<file path="src/rtl/clock_time_controller.sv">
// Mode/edit FSM for the 24-hour clock: time-set, alarm-set, load strobe and alarm ring.
// Buttons act one cycle after sampling; no backpressure (pulse inputs, strobe outputs).
module clock_time_controller #(
   parameter int ALARM_HR_INIT  = 6,
   parameter int ALARM_MIN_INIT = 0,
   parameter int RING_SECS      = 60
) (
   input  logic       clock,
   input  logic       reset,
   input  logic       tick,
   input  logic       btn_mode,
   input  logic       btn_inc,
   input  logic       btn_alarm_off,
   input  logic [4:0] cur_hr,
   input  logic [5:0] cur_min,
   input  logic [5:0] cur_sec,
   output logic       clk_en,
   output logic       load,
   output logic [4:0] ld_hr,
   output logic [5:0] ld_min,
   output logic [5:0] ld_sec,
   output logic [1:0] edit_field,
   output logic       alm_sel,
   output logic       blink,
   output logic [4:0] alarm_hr,
   output logic [5:0] alarm_min,
   output logic       armed,
   output logic       alarm_ring
);

   typedef enum logic [2:0] {RUN, SET_HR, SET_MIN, ALM_HR, ALM_MIN} state_t;

   state_t     state, state_nxt;
   logic       inc_ok, armed_nxt, blink_nxt;
   logic       match, match_d, ring_set, ring_clr;
   logic [5:0] ring_cnt;

   function automatic logic [4:0] inc_hr(input logic [4:0] v);
      return (v >= 5'd23) ? 5'd0 : v + 5'd1;
   endfunction

   function automatic logic [5:0] inc_min(input logic [5:0] v);
      return (v >= 6'd59) ? 6'd0 : v + 6'd1;
   endfunction

   always_comb begin
      state_nxt = state;
      if (btn_mode) begin
         case (state)
            RUN:     state_nxt = SET_HR;
            SET_HR:  state_nxt = SET_MIN;
            SET_MIN: state_nxt = ALM_HR;
            ALM_HR:  state_nxt = ALM_MIN;
            default: state_nxt = RUN;
         endcase
      end
   end

   // Mode takes priority over inc when both arrive together.
   assign inc_ok    = btn_inc & ~btn_mode;
   assign armed_nxt = (inc_ok && state == RUN) ? ~armed : armed;

   always_comb begin
      blink_nxt = blink;
      if (state_nxt == RUN || state_nxt != state) blink_nxt = 1'b0;
      else if (tick)                              blink_nxt = ~blink;
   end

   always_comb begin
      edit_field = 2'd0;
      case (state)
         SET_HR:          edit_field = 2'd1;
         SET_MIN:         edit_field = 2'd2;
         ALM_HR, ALM_MIN: edit_field = 2'd3;
         default:         edit_field = 2'd0;
      endcase
   end

   assign alm_sel = (state == ALM_MIN);
   assign ld_sec  = 6'd0;
   // Time is frozen while editing, and never advances in the load cycle.
   assign clk_en  = tick & ~reset & ~load &
                    (state == RUN || state == ALM_HR || state == ALM_MIN);

   assign match    = armed && state != SET_HR && state != SET_MIN &&
                     cur_hr == alarm_hr && cur_min == alarm_min && cur_sec == 6'd0;
   assign ring_set = match & ~match_d;
   assign ring_clr = btn_alarm_off | ~armed_nxt |
                     (alarm_ring & tick & (ring_cnt == 6'(RING_SECS - 1)));

   always_ff @(posedge clock) begin
      if (reset) begin
         state      <= RUN;
         load       <= 1'b0;
         ld_hr      <= 5'd0;
         ld_min     <= 6'd0;
         blink      <= 1'b0;
         alarm_hr   <= 5'(ALARM_HR_INIT);
         alarm_min  <= 6'(ALARM_MIN_INIT);
         armed      <= 1'b0;
         match_d    <= 1'b0;
         alarm_ring <= 1'b0;
         ring_cnt   <= 6'd0;
      end else begin
         state   <= state_nxt;
         load    <= btn_mode && state == SET_MIN;
         blink   <= blink_nxt;
         armed   <= armed_nxt;
         match_d <= match;

         if (btn_mode && state == RUN) begin
            ld_hr  <= cur_hr;
            ld_min <= cur_min;
         end else if (inc_ok && state == SET_HR) begin
            ld_hr <= inc_hr(ld_hr);
         end else if (inc_ok && state == SET_MIN) begin
            ld_min <= inc_min(ld_min);
         end

         if (inc_ok && state == ALM_HR)  alarm_hr  <= inc_hr(alarm_hr);
         if (inc_ok && state == ALM_MIN) alarm_min <= inc_min(alarm_min);

         if (ring_clr) begin
            alarm_ring <= 1'b0;
            ring_cnt   <= 6'd0;
         end else if (ring_set) begin
            alarm_ring <= 1'b1;
            ring_cnt   <= 6'd0;
         end else if (alarm_ring && tick) begin
            ring_cnt <= ring_cnt + 6'd1;
         end
      end
   end

endmodule

</file>
<file path="config.mk">
export PLATFORM = asap7
export DESIGN_NAME = clock_time_controller
export DESIGN_NICKNAME = d
export VERILOG_FILES = /design/src/rtl/clock_time_controller.sv
export SDC_FILE = /design/constraint.sdc
export NUM_CORES = 1
export LEC_CHECK = 0
export ABC_AREA = 1
export BUFFER_PORTS_ARGS = -buffer_cell BUFx3_ASAP7_75t_R
export CORE_ASPECT_RATIO = 0.6
export CORE_MARGIN = 0.5
export CORE_UTILIZATION = 57
export CORNER = BC
export CTS_BUF_LIST = BUFx8_ASAP7_75t_R
export CTS_CLUSTER_SIZE = 14
export DETAILED_ROUTE_END_ITERATION = 8
export GPL_TIMING_DRIVEN = 1
export HOLD_SLACK_MARGIN = 2.0
export PLACE_DENSITY = 0.9
export SETUP_SLACK_MARGIN = 30.0
export SLEW_MARGIN = 20
export SYNTH_ARGS = -nofsm -noshare
export SYNTH_HDL_FRONTEND = slang
export SYNTH_SLANG_ARGS = --single-unit
</file>
<file path="constraint.sdc">
# times in ps, capacitances in fF
create_clock -name clock -period 210 [get_ports clock]
set_clock_uncertainty 15 [all_clocks]
set_input_delay 42 -clock clock [delete_from_list [all_inputs] [get_ports clock]]
set_output_delay 42 -clock clock [all_outputs]
set_load 2 [all_outputs]
</file>
<file path="asap7_excerpts/config.mk">
# Excerpt of asap7/config.mk
# A value set with ?= is a default, which the design's own settings replace.
export DONT_USE_CELLS          = *x1p*_ASAP7* *xp*_ASAP7*
export DONT_USE_CELLS          += SDF* ICG*
export IO_PLACER_H             ?= M4
export IO_PLACER_V             ?= M5
export MIN_ROUTING_LAYER       ?= M2
export MIN_CLK_ROUTING_LAYER   ?= M4
export MAX_ROUTING_LAYER       ?= M7
</file>
<file path="asap7_excerpts/tech.lef">
# Excerpt of asap7/lef/asap7_tech_1x_201209.lef
LAYER M1
  TYPE ROUTING ;
  DIRECTION VERTICAL ;
  PITCH 0.036 ;
  WIDTH 0.018 ;
END M1
LAYER M2
  TYPE ROUTING ;
  DIRECTION HORIZONTAL ;
  WIDTH 0.018 ;
  PITCH 0.045 0.036 ;
END M2
LAYER M3
  TYPE ROUTING ;
  DIRECTION VERTICAL ;
  PITCH 0.036 ;
  WIDTH 0.018 ;
END M3
LAYER M4
  TYPE ROUTING ;
  DIRECTION HORIZONTAL ;
  PITCH 0.048 ;
  WIDTH 0.024 ;
END M4
LAYER M5
  TYPE ROUTING ;
  DIRECTION VERTICAL ;
  PITCH 0.048 ;
  WIDTH 0.024 ;
END M5
LAYER M6
  TYPE ROUTING ;
  DIRECTION HORIZONTAL ;
  PITCH 0.064 ;
  WIDTH 0.032 ;
END M6
LAYER M7
  TYPE ROUTING ;
  DIRECTION VERTICAL ;
  PITCH 0.064 ;
  WIDTH 0.032 ;
  TYPE ROUTING ;
  DIRECTION VERTICAL ;
END M7
# Excerpt of asap7/lef/asap7sc7p5t_28_R_1x_220121a.lef
SITE asap7sc7p5t
  CLASS CORE ;
  SIZE 0.054 BY 0.270 ;
END asap7sc7p5t
</file>
<file path="asap7_excerpts/setRC.tcl">
# Excerpt of asap7/setRC.tcl
# kohm/um and fF/um, for estimates until the routed wires are extracted.
set_layer_rc -layer M2 -resistance 4.62311E-02 -capacitance 1.84542E-01
set_layer_rc -layer M3 -resistance 3.63251E-02 -capacitance 1.53955E-01
set_layer_rc -layer M4 -resistance 2.03083E-02 -capacitance 1.89434E-01
set_layer_rc -layer M5 -resistance 1.93005E-02 -capacitance 1.71593E-01
set_layer_rc -layer M6 -resistance 1.18619E-02 -capacitance 1.76146E-01
set_layer_rc -layer M7 -resistance 1.25311E-02 -capacitance 1.47030E-01
set_wire_rc -signal -resistance 3.23151E-02 -capacitance 1.73323E-01
set_wire_rc -clock -resistance 5.13971E-02 -capacitance 1.44549E-01
</file>
<file path="asap7_excerpts/cells.lib">
/* Excerpt of the cell library that the flow read, with its values unchanged. It holds, for a
   selection of cell families, the type with the most total area after synthesis of the first run.
   Some cells of the worst setup path after synthesis of the first run are included. Delay tables
   are given for some arcs of that path. Further tables are examples, with their first few index
   points only. Units and nominal conditions, the same in each file, are given once. Other cells,
   attributes and tables are omitted. */
/* asap7/lib/NLDM/asap7sc7p5t_OA_RVT_FF_nldm_211120.lib.gz */
library (asap7sc7p5t_OA_RVT_FF_nldm_211120) {
  delay_model : table_lookup;
  capacitive_load_unit (1,ff);
  leakage_power_unit : "1pW";
  time_unit : "1ps";
  voltage_unit : "1V";
  nom_temperature : 0;
  nom_voltage : 0.77;
  operating_conditions (PVT_0P77V_0C) {
    process : 1;
    temperature : 0;
    voltage : 0.77;
  }
  lu_table_template (delay_template_7x7_x1) {
    variable_1 : input_net_transition;
    variable_2 : total_output_net_capacitance;
  }
  cell (OAI21x1_ASAP7_75t_R) {
    area : 0.11664;
    pin (Y) {
      direction : output;
      function : "(!A1 * !A2) + (!B)";
      timing () {
        related_pin : "A2";
        timing_sense : negative_unate;
        timing_type : combinational;
        cell_rise (delay_template_7x7_x1) {
          index_1 ("5, 10, 20, 40, 80, 160, 320");
          index_2 ("0.72, 1.44, 2.88, 5.76, 11.52, 23.04, 46.08");
          values ( \
            "7.62249, 9.5004, 13.1941, 20.5259, 35.1274, 64.3086, 122.646", \
            "8.79694, 10.7015, 14.4116, 21.754, 36.3768, 65.5727, 123.861", \
            "10.6223, 12.7978, 16.8088, 24.1873, 38.8103, 68.0325, 126.366", \
            "13.2696, 15.9262, 20.5735, 28.794, 43.4584, 72.717, 131.206", \
            "17.2274, 20.5181, 26.2519, 36.0986, 52.9224, 82.4706, 140.835", \
            "23.354, 27.4966, 34.5892, 46.7621, 66.4664, 100.974, 160.968", \
            "32.9131, 38.2257, 47.4283, 62.7154, 87.3468, 128.026, 197.173" \
          );
        }
      }
    }
    pin (A1) {
      direction : input;
      capacitance : 1.23921;
    }
    pin (A2) {
      direction : input;
      capacitance : 1.07892;
    }
    pin (B) {
      direction : input;
      capacitance : 1.37889;
    }
  }
}
/* asap7/lib/NLDM/asap7sc7p5t_SIMPLE_RVT_FF_nldm_211120.lib.gz */
library (asap7sc7p5t_SIMPLE_RVT_FF_nldm_250407) {
  lu_table_template (delay_template_7x7) {
    variable_1 : input_net_transition;
    variable_2 : total_output_net_capacitance;
  }
  power_lut_template (power_template_7x7) {
    variable_1 : input_transition_time;
    variable_2 : total_output_net_capacitance;
  }
  cell (NAND2x1_ASAP7_75t_R) {
    area : 0.08748;
    cell_leakage_power : 73.0228;
    leakage_power () {
      value : 73.0228;
    }
    pin (Y) {
      direction : output;
      function : "(!A) + (!B)";
    }
    pin (A) {
      direction : input;
      capacitance : 1.07898;
    }
    pin (B) {
      direction : input;
      capacitance : 1.08055;
    }
  }
  cell (NAND2x2_ASAP7_75t_R) {
    area : 0.1458;
    pin (Y) {
      direction : output;
      function : "(!A) + (!B)";
      timing () {
        related_pin : "A";
        timing_sense : negative_unate;
        timing_type : combinational;
        cell_rise (delay_template_7x7) {
          index_1 ("5, 10, 20, 40, 80, 160, 320");
          index_2 ("1.44, 2.88, 5.76, 11.52, 23.04, 46.08, 92.16");
          values ( \
            "7.70223, 9.71987, 13.6363, 21.3366, 36.6264, 67.135, 128.084", \
            "9.34862, 11.3785, 15.3199, 23.0438, 38.3531, 68.8662, 129.848", \
            "12.2252, 14.6549, 18.7669, 26.515, 41.8539, 72.3806, 133.367", \
            "16.3774, 19.5022, 24.8643, 33.517, 48.88, 79.4439, 140.475", \
            "22.4811, 26.5498, 33.5988, 44.9362, 62.9085, 93.5507, 154.657", \
            "31.7285, 37.1278, 46.3945, 61.2255, 84.9883, 121.485, 183.076", \
            "46.8582, 53.7978, 65.5195, 85.1937, 116.415, 164.683, 238.864" \
          );
        }
      }
    }
    pin (A) {
      direction : input;
      capacitance : 2.09909;
    }
    pin (B) {
      direction : input;
      capacitance : 2.22176;
    }
  }
  cell (NOR2x1_ASAP7_75t_R) {
    area : 0.08748;
    cell_leakage_power : 45.8729;
    leakage_power () {
      value : 45.8729;
    }
    pin (Y) {
      direction : output;
      function : "(!A * !B)";
      internal_power () {
        related_pin : "B";
        rise_power (power_template_7x7) {
          index_1 ("5, 10");
          index_2 ("0.72, 1.44, 2.88");
          values ( \
            "0.582777, 0.596245, 0.607077", \
            "0.567803, 0.578972, 0.593691" \
          );
        }
      }
    }
    pin (A) {
      direction : input;
      capacitance : 1.08944;
    }
    pin (B) {
      direction : input;
      capacitance : 1.10419;
    }
  }
}
/* asap7/lib/NLDM/asap7sc7p5t_SEQ_RVT_FF_nldm_220123.lib */
library (asap7sc7p5t_SEQ_RVT_FF_nldm_220123) {
  lu_table_template (delay_template_7x7) {
    variable_1 : input_net_transition;
    variable_2 : total_output_net_capacitance;
  }
  power_lut_template (passive_power_template_7x1) {
    variable_1 : input_transition_time;
  }
  cell (DFFHQNx1_ASAP7_75t_R) {
    area : 0.2916;
    leakage_power () {
      value : 150.698;
    }
    pin (QN) {
      direction : output;
      function : "IQN";
      timing () {
        related_pin : "CLK";
        timing_sense : non_unate;
        timing_type : rising_edge;
        cell_fall (delay_template_7x7) {
          index_1 ("5, 10, 20, 40, 80, 160, 320");
          index_2 ("0.72, 1.44, 2.88, 5.76, 11.52, 23.04, 46.08");
          values ( \
            "32.221, 35.789, 41.5655, 50.4255, 65.2031, 92.4605, 145.878", \
            "33.746, 37.3171, 43.095, 51.954, 66.7169, 93.9906, 147.409", \
            "36.461, 40.0331, 45.8049, 54.6668, 69.46, 96.7046, 150.123", \
            "40.3932, 43.9543, 49.7248, 58.5865, 73.3693, 100.627, 154.045", \
            "45.564, 49.1282, 54.8955, 63.7651, 78.5317, 105.809, 159.231", \
            "52.3004, 55.8437, 61.6145, 70.4879, 85.2735, 112.537, 165.966", \
            "60.604, 64.1543, 69.9242, 78.7897, 93.5819, 120.861, 174.31" \
          );
        }
      }
    }
    pin (CLK) {
      direction : input;
      capacitance : 0.52201;
      internal_power () {
        when : "(!D * !QN)";
        fall_power (passive_power_template_7x1) {
          index_1 ("5, 10, 20");
          values ( \
            "0.729938, 0.724046, 0.718802" \
          );
        }
      }
    }
    pin (D) {
      direction : input;
      capacitance : 0.62135;
    }
    ff (IQN,IQNN) {
      clocked_on : "CLK";
      next_state : "!D";
    }
  }
}
</file>
# ---- Word-level counts from Yosys, hierarchy flattened
# Index checks and enable logic that the tools add are counted.
# Widths: inputs -> output; s select.
dict set report word_totals {
  latchBits 0
  reg_bits 36
  out_inout_bits 36
  mem_bits_ro 0
  n_memories 0
  inputBits 23
  elab_cells 86
  mem_bits_rw 0
}
dict set report classes {
  n_mul 0
  muxes 13
  bitwise_logic 16
  div_mod_pow 0
  n_eq_ne 11
  shifts 0
  magnitude_cmp 4
  addsub 5
  n_reduce_logical 26
}
# cell count
set ops {}
lappend ops {{$mux 6} 5}
lappend ops {{$mux 5} 4}
lappend ops {{$add 6x1->6 const B} 3}
lappend ops {{$logic_and 1x1->1} 13}
lappend ops {{$ge 6x6->1 const B} 2}
lappend ops {{$pmux 3 s4} 1}
lappend ops {{$add 5x1->5 const B} 2}
lappend ops {{$ge 5x5->1 const B} 2}
lappend ops {{$and 1x1->1} 7}
lappend ops {{$not 1->1} 7}
lappend ops {{$eq 3x2->1 const B} 2}
lappend ops {{$eq 6x6->1} 1}
lappend ops {{$eq 6x6->1 const B} 1}
lappend ops {{$logic_not 3->1} 2}
lappend ops {{$logic_not 6->1} 1}
lappend ops {{$pmux 2 s3} 1}
lappend ops {{$reduce_or 2->1} 3}
lappend ops {{$eq 5x5->1} 1}
lappend ops {{$reduce_bool 2->1} 2}
lappend ops {{$eq 3x1->1 const B} 1}
lappend ops {{$eq 3x3->1 const B} 1}
lappend ops {{$logic_or 1x1->1} 3}
lappend ops {{$mux 3} 1}
lappend ops {{$ne 3x1->1 const B} 1}
lappend ops {{7 further kinds} 8}

# ---- Depth between registers and ports, before layout
# Gate-level depths: netlist of the first run.
dict set report logic_depth {
  depth_word 8
  depth_mapped 9
  ltp_nobuf 9
}

# ---- Worst setup path after synthesis of the first run
# Ideal clock, no wire load.
dict set report synth_path {
  path_kind {register -> register}
  start {reg state[2]}
  end {reg ring_cnt[0]}
  t_arrival_ps 165.2
  period_less_slack_ps 191.7
  stages_incl_launch_ff 9
  t_required_ps 183.5
  slack_ps 18.3
  setup_ps 11.5
  path_buffers 0
  path_cell_list {DFFHQNx1 -> NAND2x2 -> NOR2x2 -> NOR2x2 -> NAND2x2 -> NOR2x1 -> NAND2x1 -> OAI21x1 -> NOR2x1}
}
dict set report synth_via {
  elab_chain_len 8
  elab_cells_between_ends 15
  classes_between {eq/ne: 2; mux: 1; bitwise: 4; reduce/logical: 8}
}
# item line_no
set synth_rtl {}
lappend synth_rtl {{start, declared} 33} ;# state_t state, state_nxt;
lappend synth_rtl {{start signal, assigned} 105} ;# state <= state_nxt;
lappend synth_rtl {{$ne 3x1->1} 85} ;# assign match = armed && state != SET_HR && state != SET_MIN &&
lappend synth_rtl {{$logic_and 1x1->1 (3 in series)} 85}
lappend synth_rtl {{$logic_and 1x1->1 (2 in series)} 86} ;# cur_hr == alarm_hr && cur_min == alarm_min && cur_sec == 6'd0;
lappend synth_rtl {{$and 1x1->1} 87} ;# assign ring_set = match & ~match_d;
lappend synth_rtl {{$reduce_or 3->1 (no line) (*)} n/a}
lappend synth_rtl {{end signal, assigned} 130} ;# ring_cnt <= ring_cnt + 6'd1;
lappend synth_rtl {{end, declared} 36} ;# logic [5:0] ring_cnt;
# Every way passes the cells marked *; elsewhere a longest branch is shown, timed or not.
# A chain may end at the register's enable or synchronous reset.

# ---- Worst setup path after layout of the first run
dict set report layout_path {
  start {reg state[1]}
  end {out edit_field[0]}
}
dict set report layout_via {
  elab_chain_len 3
  elab_cells_between_ends 6
  classes_between {eq/ne: 4; mux: 1; reduce/logical: 1}
}
# item line_no
set layout_rtl {}
lappend layout_rtl {{$eq 3x3->1 / $eq 3x2->1 (equally long branches)} 71} ;# case (state)
lappend layout_rtl {{$reduce_or 2->1} 71}
lappend layout_rtl {{$pmux 2 s3 (*)} 71}
lappend layout_rtl {{end, declared} 22} ;# output logic [1:0] edit_field,
# Marks and branches as above.

# ---- The excerpt's cells in the synthesized netlist of the first run
# lib_cell count area_um2
set synth_cell_usage {}
lappend synth_cell_usage {DFFHQNx1 36 10.498}
lappend synth_cell_usage {NOR2x1 47 4.112}
lappend synth_cell_usage {NAND2x1 26 2.274}
lappend synth_cell_usage {OAI21x1 8 0.933}
lappend synth_cell_usage {NAND2x2 5 0.729}
lappend synth_cell_usage {{other types (21)} 179 17.890}
lappend synth_cell_usage {{all cells} 301 36.435}

# ---- Slew, load and delay along the worst setup path after synthesis of the first run
# Ideal clock, no wire load.
dict set report synth_launch {
  path_kind {register -> register}
  launch_clk_at_ps 0.0
}
# lib_cell arc edges in_slew_ps fanout load_fF arc_delay_ps out_arrival_ps
set synth_arcs {}
lappend synth_arcs {DFFHQNx1 {CLK to QN} {rise to fall} 0.0 6 7.81 54.2 54.2}
lappend synth_arcs {NAND2x2 {A to Y} {fall to rise} 47.7 3 4.01 23.1 77.3}
lappend synth_arcs {NOR2x2 {B to Y} {rise to fall} 26.0 3 3.96 14.2 91.5}
lappend synth_arcs {NOR2x2 {B to Y} {fall to rise} 16.4 3 4.39 13.4 104.8}
lappend synth_arcs {NAND2x2 {B to Y} {rise to fall} 19.3 1 1.10 7.0 111.8}
lappend synth_arcs {NOR2x1 {B to Y} {fall to rise} 8.7 1 1.08 8.0 119.8}
lappend synth_arcs {NAND2x1 {B to Y} {rise to fall} 10.5 2 2.18 9.7 129.6}
lappend synth_arcs {OAI21x1 {A2 to Y} {fall to rise} 13.4 6 6.63 24.8 154.3}
lappend synth_arcs {NOR2x1 {B to Y} {rise to fall} 43.7 1 0.62 10.9 165.2}
dict set report synth_capture {
  t_arrival_ps 165.2
  t_required_ps 183.5
  slack_ps 18.3
}

==> results of run 1 <==
[power by group]
part,total [mW],internal [mW],switching [mW]
logic,0.197,0.0911,0.106
registers,0.282,0.273,0.00910
clock network,0.207,0.111,0.0951
total,0.685,0.475,0.210
[worst max-delay path, stage by stage, from the launching register on]
cell      delay, ps
DFFHQNx2         53
NAND2x2          20
NOR2x2           10
AO21x1           17
BUFx3            14
[synthesized netlist by cell type, drive strengths merged]
cell,count
AOI22,12
OAI21,8
XOR2,14
TIELO,1
DFFHQN,36
AND3,12
BUF,9
NAND3,7
NAND2,31
OR4,4
AND2,10
AOI21,15
AOI211,3
INV,53
AO21,12
NOR2,52
OA211,2
XNOR2,12
OA21,8
[final cells by class]
| cell class | count | area [sq um] |
|---|---|---|
| Multi-Input combinational cell | 202 | 23.50 |
| Fill cell | 265 | 13.22 |
| Sequential cell | 36 | 10.54 |
| Timing Repair Buffer | 90 | 8.456 |
| Inverter | 53 | 2.654 |
| Tap cell | 44 | 1.283 |
| Clock buffer | 5 | 0.8748 |
| Tie cell | 6 | 0.2624 |
| Clock inverter | 3 | 0.1458 |
[per-stage QoR]
stage | util [%] | TNS, ps
finish | 78.30 | 0
global route | 78.30 | -8.924
CTS | 75.19 | 0
detailed placement | 70.19 | 0
global placement | 70.19 | 0
floorplan | - | 0
[timing repair]
action	4_1_cts	5_1_grt
setup buffers	14	14
setup endpoints to repair	24	34
pin swaps	18	18
gates resized for setup	15	17
[worst max path at each step]
stage / to / cells past startpoint / start
after detailed placement: ring_cnt[2] / 8 / state[2]
after floorplan: ring_cnt[0] / 8 / state[2]
after global routing: ld_min[2] / 10 / state[1]
final: edit_field[0] / 4 / state[1]
after global placement: ring_cnt[0] / 8 / state[2]
after CTS: edit_field[0] / 4 / state[1]
[cells by family (layout without fill, tap and decap cells)]
logic type,Yosys count,after routing,share of synthesized area [%]
buffers and inverters,62,151,8.723
and+or+nand+nor,116,116,31.49
other,1,6,0.1200
DFF,36,36,28.81
AOI/OAI and AO/OA,60,60,19.37
xor gates and xnor gates,26,26,11.48
[per-layer routing]
layer  routed length (microns)  track usage [%]
M2                         325            29.54
M3                         410            22.40
M4                          99            2.677
M5                          20            3.098
M6                           0                0
M7                           0                0
[placed cells by master, fill, tap and decap left out, drive strengths merged]
cell type | synthesis | final
AOI22 | 12 | 12
AOI211 | 3 | 3
OA211 | 2 | 2
INV | 53 | 56
XOR2 | 14 | 14
NAND3 | 7 | 7
OR4 | 4 | 4
AOI21 | 15 | 15
OA21 | 8 | 8
XNOR2 | 12 | 12
NOR2 | 52 | 52
AO21 | 12 | 12
OAI21 | 8 | 8
AND2 | 10 | 10
BUF | 9 | 95
DFFHQN | 36 | 36
NAND2 | 31 | 31
TIELO | 1 | 6
AND3 | 12 | 12
[flip-flops by register name, summed over array words and instances, names as in the netlist]
| signal | count |
|---|---|
| alarm_min | 6 |
| ld_min | 6 |
| ring_cnt | 6 |
| alarm_hr | 5 |
| ld_hr | 5 |
| state | 3 |
| alarm_ring | 1 |
| armed | 1 |
| blink | 1 |
| load | 1 |
| match_d | 1 |
==> metrics.md, run 1 <==
| Metric | Value |
|---|---|
| Non-filler cells, final | `439` |
| Number of port buffers | `52` |
| Post-synthesis register bit count | `36` |
| Post-layout nets | `417` |
| Min Tclk post-route | `209.7 ps` |
| Ports | `59` |
| PwrDens | `14360 nW/um^2` |
| Data required, critical path | `153 ps` |
| Share of cells above drive strength 1 | `44.30%` |
| Final setup fails | `0` |
| Worst-Margin Slew | `61.38 ps` |
| CTS H-Tree Depth | `2` |
| Diode count | `0` |
| Routed vias | `2913` |
| Worst Hold Path Cells | `2` |
| DP Area | `42.78 sq um` |
| Sequential share of the synthesized area | `28.81%` |
| Drt wl/cell | `1.950 microns` |
| Initial Util | `59.78%` |
| Row cnt | `22` |
| Cell taking the most area after synthesis | `DFFHQNx1` |
| Clk slew on worst S/H paths | `12 ps` |
| Die height | `7.193 microns` |
| Final count of hold timing violations | `0` |
| Area Growth Syn to Fin | `30.97%` |
| DP Worst Slack | `9.376 ps` |
| Worst EP arrival | `153 ps` |
| Mapped Avg Cell Area | `0.1210 sq um` |
| Post-route setup slack | `0.3381 ps` |
| DP Cell Count | `403` |
| Post-Syn Instances | `301` |
| CTS root buf | `BUFx8` |
| Core outline area | `60.94 sq um` |
| Crit Path Class | `flip-flop to output port` |
| Critical hold path startpoint | `btn_mode` |
| Starting DRC count in detailed routing | `37` |
| Fmax | `4770 MHz` |
| Hold Crit Class | `input port to flip-flop` |
| GP Congestion | `0.5432` |
| TritonRoute pass-1 iters | `4` |
| Area of the mapped netlist | `36.44 sq um` |
| Max Transition Viols Final | `0` |
| First-pass GRT wire length | `1172 microns` |
| Final period util | `99.84%` |
| Yosys cell types | `26` |
| Routed Antenna Nets | `0` |
| Worst-path fanout max | `4` |
| Design Area, Final | `47.72 sq um` |
| Status | `complete, no violations` |
| Synth warn | `1` |
| CTS Hold Bufs | `0` |
| Routed WL | `856 microns` |
| Largest net degree at the start of global routing | `20` |
| Max Root-Sink Buffers | `2` |
| Leakage | `34.16 nW` |
| Full die area | `81.43 sq um` |
| Number of max-cap violations | `0` |
| RSZ-0062 raised after global routing | `true` |
| Total CTS buffers | `5` |
| Total power | `685.2 uW` |
| Hold Path End | `state[1]` |
| Reg2Reg Capture Point | `ld_min[2]` |
| Worst Reg-to-Reg Cells | `10` |
| Top post-synthesis cells by area | `DFFHQNx1 29%, NOR2x1 11%, NAND2x1 6.2%` |
| Synth top area share | `28.81%` |
| Total GRT Usage | `11.86%` |
| Via/cell ratio | `6.636` |
| CP startpoint kind | `flip-flop` |
| Max VDD drop | `0.008559 V` |
| Die width | `11.32 microns` |
| R2R Path Start | `state[1]` |
| DP HPWL | `537.3 microns` |
| Hold_ws | `4.691 ps` |
| Reg2reg setup slack | `3 ps` |
| Clock sink count | `36` |
| CP Capture Type | `output port` |
| Number of global-route vias before repair | `2536` |
| CTS tree | `done` |
| Worst-Skew Late Latency | `37 ps` |
| Max transition margin | `80.82%` |
| Drt drc | `0` |
| Global route overflow | `0` |
Power figures use the tool's default switching activity.
==> inputs of run 2 (changes only) <==
--- a/config.mk
+++ b/config.mk
@@ -8,7 +8,6 @@
 export ABC_AREA = 1
 export BUFFER_PORTS_ARGS = -buffer_cell BUFx3_ASAP7_75t_R
 export CORE_ASPECT_RATIO = 0.6
-export CORE_MARGIN = 0.5
 export CORE_UTILIZATION = 57
 export CORNER = BC
 export CTS_BUF_LIST = BUFx8_ASAP7_75t_R
==> metrics.md, run 2 (same netlist as run 1, synthesis figures left out) <==
| Metric | Value |
|---|---|
| Final setup fails | `0` |
| Final count of hold timing violations | `0` |
| Worst Hold Path Cells | `2` |
| Initial Util | `59.78%` |
| RSZ-0062 raised after global routing | `true` |
| Slowest cell on crit path | `DFFHQNx2` |
| Max Root-Sink Buffers | `2` |
| Max VDD drop | `0.009141 V` |
| Data required, critical path | `153 ps` |
| Worst-Margin Slew | `54.33 ps` |
| CTS H-Tree Depth | `2` |
| Biggest regs | `alarm_min x6, ld_min x6, ring_cnt x6` |
| Final period util | `99.19%` |
| Row cnt | `22` |
| CP max stage delay | `52 ps` |
| Routed WL | `833 microns` |
| Hold Path End | `state[1]` |
| Leakage | `33.97 nW` |
| R2R Path Start | `state[1]` |
| Full die area | `100.9 sq um` |
| Global route overflow | `0` |
| Core outline area | `60.94 sq um` |
| Drt wl/cell | `1.893 microns` |
| Fmax | `4801 MHz` |
| Clk slew on worst S/H paths | `12 ps` |
| Number of max-cap violations | `0` |
| Most frequent cells in the layout | `82 x BUFx3, 44 x NOR2x1, 42 x INVx1, 32 x DFFHQNx1, 24 x NAND2x1` |
| Drt drc | `0` |
| Status | `complete, no violations` |
| Critical hold path startpoint | `btn_mode` |
| Reg2reg setup slack | `3 ps` |
| Critical Path, Cell by Cell | `INVx3, NAND2x2, NOR2x2, OA21x2, BUFx3` |
| Int Power | `494.8 uW` |
| CP Capture Type | `output port` |
| Crit Path Class | `flip-flop to output port` |
| WL M3 | `375 microns` |
| Worst-Skew Late Latency | `36 ps` |
| Via/cell ratio | `6.561` |
| Largest net degree at the start of global routing | `17` |
| Max layer used | `M5` |
| Worst EP arrival | `151 ps` |
| M4 wire len | `99 microns` |
| Post-layout nets | `418` |
| Die width | `12.32 microns` |
| Total CTS buffers | `5` |
| Diode count | `0` |
| Total GRT Usage | `10.00%` |
| PwrDens | `14790 nW/um^2` |
| TritonRoute pass-1 iters | `3` |
| Switching portion of total power | `29.47%` |
| Switching Power | `206.8 uW` |
| Clock share of power | `32.8%` |
| Reg2Reg Capture Point | `ld_min[3]` |
| Die height | `8.193 microns` |
| Hold Crit Class | `input port to flip-flop` |
| CP delay by family, top | `flip-flops` |
| Worst Reg-to-Reg Cells | `10` |
| Comb power frac | `27.1%` |
| Max transition margin | `83.02%` |
| Max Transition Viols Final | `0` |
| Most common cell after layout, fill and taps aside | `BUFx3` |
| Number of global-route vias before repair | `2742` |
| Setup_tns | `0 ps` |
| Min Tclk post-route | `208.3 ps` |
| GP Congestion | `0.5293` |
| Number of port buffers | `52` |
| CTS tree | `done` |
| CP startpoint kind | `flip-flop` |
| Design Area, Final | `47.44 sq um` |
| M2 WL | `324 microns` |
| DP Area | `42.69 sq um` |
| Area Growth Syn to Fin | `30.21%` |
| Worst-path fanout max | `4` |
| DP HPWL | `572.6 microns` |
| Routed Antenna Nets | `0` |
| CTS root buf | `BUFx8` |
| Reg power frac | `40.2%` |
| Routed vias | `2887` |
| Clock sink count | `36` |
| Starting DRC count in detailed routing | `39` |
| Share of cells above drive strength 1 | `44.19%` |
| First-pass GRT wire length | `1277 microns` |
| Buf+Inv Stages, Crit Path | `2` |
| Ports | `59` |
==> run 2: timing repair <==
action | in CTS | in global routing
gates cloned | 0 | 0
gates resized for setup | 10 | 13
pin swaps | 18 | 12
setup buffers | 18 | 11
setup endpoints to repair | 23 | 37
hold endpoints to repair | 1 | 0
hold buffers | 1 | 0
==> run 2: how the worst max path moves through the flow <==
stage	end	start	slack, ps	depth (start not counted)
2_1_floorplan	ring_cnt[0]	state[2]	25	8
3_3_place_gp	ring_cnt[0]	state[2]	12	8
3_5_place_dp	ring_cnt[0]	state[2]	10	8
4_1_cts	clk_en	state[1]	1	5
5_1_grt	clk_en	state[1]	-1	5
6_report	clk_en	state[1]	2	5
==> run 2: cell type report <==
| type | count | area [sq um] |
|---|---|---|
| repair buffers | 91 | 8.413 |
| tie cells | 6 | 0.2624 |
| clock inverters | 2 | 0.1312 |
| multi-input cells | 202 | 23.14 |
| fillers | 270 | 13.50 |
| well taps | 44 | 1.283 |
| inverters | 53 | 2.610 |
| flip-flops and latches | 36 | 10.56 |
| clock buffers | 6 | 1.050 |
==> run 2: per-layer routing <==
| metal | up-vias | GRT usage, % |
|---|---|---|
| M1 | 1123 | - |
| M2 | 1508 | 23.56 |
| M3 | 220 | 18.61 |
| M4 | 36 | 3.487 |
| M5 | 0 | 3.356 |
| M6 | 0 | 0 |
| M7 | - | 0 |
==> run 2: metrics by stage <==
step | std cells | utilization [%] | power [mW] | hold WS, ps | setup WS [ps]
final | 440 | 77.85 | 0.7016 | 5.625 | 1.694
after global routing | 440 | 77.85 | 0.7154 | 4.815 | -1.248
after global placement | 402 | 70.05 | 0.4495 | 26.67 | 11.80
after detailed placement | 402 | 70.05 | 0.4510 | 26.27 | 9.908
after CTS | 429 | 75.60 | 0.6922 | 4.245 | 1.492
after floorplan | 306 | - | 0.4096 | 23.88 | 24.80
==> run 2: power by group through the flow <==
stage / Sequential (mW) / Combinational [mW] / Clock, mW
after floorplan: 0.290 / 0.119 / 0
final: 0.282 / 0.190 / 0.230
after detailed placement: 0.291 / 0.160 / 0
after CTS: 0.282 / 0.180 / 0.230
after global routing: 0.282 / 0.196 / 0.237
after global placement: 0.291 / 0.159 / 0
==> run 2: worst register-to-register path: stages (launching register included) <==
cell and delay [ps]:
DFFHQNx2 53, INVx3 10, NAND2x2 10, BUFx3 17, NOR2x2 12, BUFx6f 15
NAND2x2 8, AND2x4 22, INVx4 14, NAND3x1 10, AOI21x1 9
==> inputs of run 3 (changes only) <==
--- a/config.mk
+++ b/config.mk
@@ -7,8 +7,10 @@
 export LEC_CHECK = 0
 export ABC_AREA = 1
 export BUFFER_PORTS_ARGS = -buffer_cell BUFx3_ASAP7_75t_R
+export CELL_PAD_IN_SITES_DETAIL_PLACEMENT = 1
+export CELL_PAD_IN_SITES_GLOBAL_PLACEMENT = 1
 export CORE_ASPECT_RATIO = 0.6
-export CORE_UTILIZATION = 57
+export CORE_UTILIZATION = 44
 export CORNER = BC
 export CTS_BUF_LIST = BUFx8_ASAP7_75t_R
 export CTS_CLUSTER_SIZE = 14
@@ -16,8 +18,9 @@
 export GPL_TIMING_DRIVEN = 1
 export HOLD_SLACK_MARGIN = 2.0
 export PLACE_DENSITY = 0.9
+export REMOVE_ABC_BUFFERS = 1
 export SETUP_SLACK_MARGIN = 30.0
-export SLEW_MARGIN = 20
+export SLEW_MARGIN = 40
 export SYNTH_ARGS = -nofsm -noshare
 export SYNTH_HDL_FRONTEND = slang
 export SYNTH_SLANG_ARGS = --single-unit
==> metrics.md, run 3 (same netlist as run 1, synthesis figures left out) <==
| Metric | Value |
|---|---|
| DP Cell Count | `410` |
| Post-route setup slack | `-4.342 ps` |
| Final count of hold timing violations | `0` |
| Hold_ws | `5.113 ps` |
| Via/cell ratio | `6.317` |
| Crit Path Class | `flip-flop to output port` |
| Initial Util | `46.06%` |
| Core outline area | `79.10 sq um` |
| Worst Hold Path Cells | `2` |
| CTS Hold Bufs | `0` |
| Switching portion of total power | `30.63%` |
| Largest net degree at the start of global routing | `15` |
| Total GRT Usage | `8.527%` |
| Comb power frac | `28.2%` |
| Most frequent cells in the layout | `81 x BUFx3, 45 x NOR2x1, 42 x INVx1, 33 x DFFHQNx1, 26 x NAND2x1` |
| Area Growth Syn to Fin | `29.09%` |
| Fillcell total | `598` |
| Min Tclk post-route | `214.3 ps` |
| DP HPWL | `645 microns` |
| Post-layout nets | `414` |
| Clk slew on worst S/H paths | `11 ps` |
| Diode count | `0` |
| Storage cell area | `10.54 sq um` |
| Design Area, Final | `47.04 sq um` |
| Ports | `59` |
| M2 WL | `363 microns` |
| RSZ-0062 raised after global routing | `true` |
| Routed vias | `2792` |
| Failing checks | `negative setup slack` |
| Die height | `9.048 microns` |
| Status | `finished, violations left` |
| Number of port buffers | `52` |
| Clock share of power | `30.8%` |
| Biggest regs | `alarm_min x6, ld_min x6, ring_cnt x6` |
| Drt wl/cell | `1.896 microns` |
| Max VDD drop | `0.006397 V` |
| Most common cell after layout, fill and taps aside | `BUFx3` |
| Max transition margin | `84.45%` |
| TritonRoute pass-1 iters | `2` |
| Max Root-Sink Buffers | `2` |
| Global route overflow | `0` |
| Final period util | `102.1%` |
| CP Capture Type | `output port` |
| PwrDens | `14550 nW/um^2` |
| Full die area | `124.4 sq um` |
| Final setup fails | `4` |
| Total CTS buffers | `5` |
| Worst-Margin Slew | `49.77 ps` |
| Reg power frac | `41.1%` |
| Die width | `13.75 microns` |
| Fmax | `4665 MHz` |
| First-pass GRT wire length | `1326 microns` |
| Routed Antenna Nets | `0` |
| Data required, critical path | `153 ps` |
| DP Area | `42.89 sq um` |
| Number of max-cap violations | `0` |
| Leakage | `32.82 nW` |
| CTS root buf | `BUFx8` |
| Number of global-route vias before repair | `2777` |
| Worst-Skew Late Latency | `37 ps` |
| GP Congestion | `0.5261` |
| Multi-input logic area | `23.20 sq um` |
| Hold Crit Class | `input port to flip-flop` |
| Share of cells above drive strength 1 | `42.86%` |
| Non-filler cells, final | `442` |
| WL M3 | `383 microns` |
| Switching Power | `209.6 uW` |
| Starting DRC count in detailed routing | `51` |
| Worst Reg-to-Reg Cells | `9` |
| Int Power | `474.5 uW` |
| CP startpoint kind | `flip-flop` |
| Drt drc | `0` |
| Routed WL | `838 microns` |
| Clock sink count | `36` |
| Worst-path fanout max | `4` |
| Worst EP arrival | `157 ps` |
| Max Transition Viols Final | `0` |
| CTS H-Tree Depth | `2` |
| M4 wire len | `60 microns` |
| DP Worst Slack | `12.05 ps` |
| Row cnt | `25` |
| CTS tree | `done` |
[run 3: critical path, cell delays in order (launching register included)]
cell and delay, ps:
DFFHQNx2 52, INVx3 8, NAND2x2 14, NOR2x2 14
OA21x2 18, BUFx3 14
[run 3: final cells by class]
cell class,instances,share of cell area (%)
repair buffers,86,16.61
multi-input cells,202,49.32
flip-flops and latches,36,22.41
repair inverters,1,0.1550
well taps,50,3.100
inverters,53,5.611
tie cells,6,0.5580
clock inverters,3,0.3720
clock buffers,5,1.860
[run 3: final timing paths]
path                    from      endpoint  slack (ps)
setup / recovery    state[1]        clk_en          -4
hold / removal         reset  alarm_min[4]           5
setup reg to reg    state[1]  alarm_min[3]           7
hold reg to reg   alarm_ring    alarm_ring          27
[run 3: through the flow]
| stage | utilization (%) | power, mW | TNS (ps) |
|---|---|---|---|
| floorplan | - | 0.3999 | 0 |
| finish | 59.47 | 0.6842 | -12.49 |
| detailed placement | 54.23 | 0.4549 | 0 |
| global route | 59.47 | 0.7020 | -29.65 |
| CTS | 58.01 | 0.6753 | -18.56 |
| global placement | 54.23 | 0.4524 | 0 |
[run 3: repair_timing]
item / in CTS / in global routing
setup endpoints to repair: 27 / 33
gates resized for setup: 17 / 11
endpoints found under the hold margin: 0 / 0
gates cloned: 1 / 0
setup buffers: 14 / 9
pin swaps: 15 / 17
[run 3: power groups by stage]
stage	clock network [mW]	registers (mW)	logic (mW)
3_3_place_gp	0	0.289	0.164
6_report	0.210	0.281	0.193
3_5_place_dp	0	0.289	0.166
4_1_cts	0.210	0.282	0.183
5_1_grt	0.220	0.281	0.200
2_1_floorplan	0	0.290	0.110
[run 3: metal layers]
| layer | global-route usage (%) | vias to the layer above | part of all wire [%] |
|---|---|---|---|
| M1 | - | 1114 | - |
| M2 | 19.92 | 1494 | 43 |
| M3 | 16.31 | 148 | 46 |
| M4 | 2.917 | 36 | 7.2 |
| M5 | 2.103 | 0 | 3.7 |
| M6 | 0 | 0 | 0 |
| M7 | 0 | - | 0 |
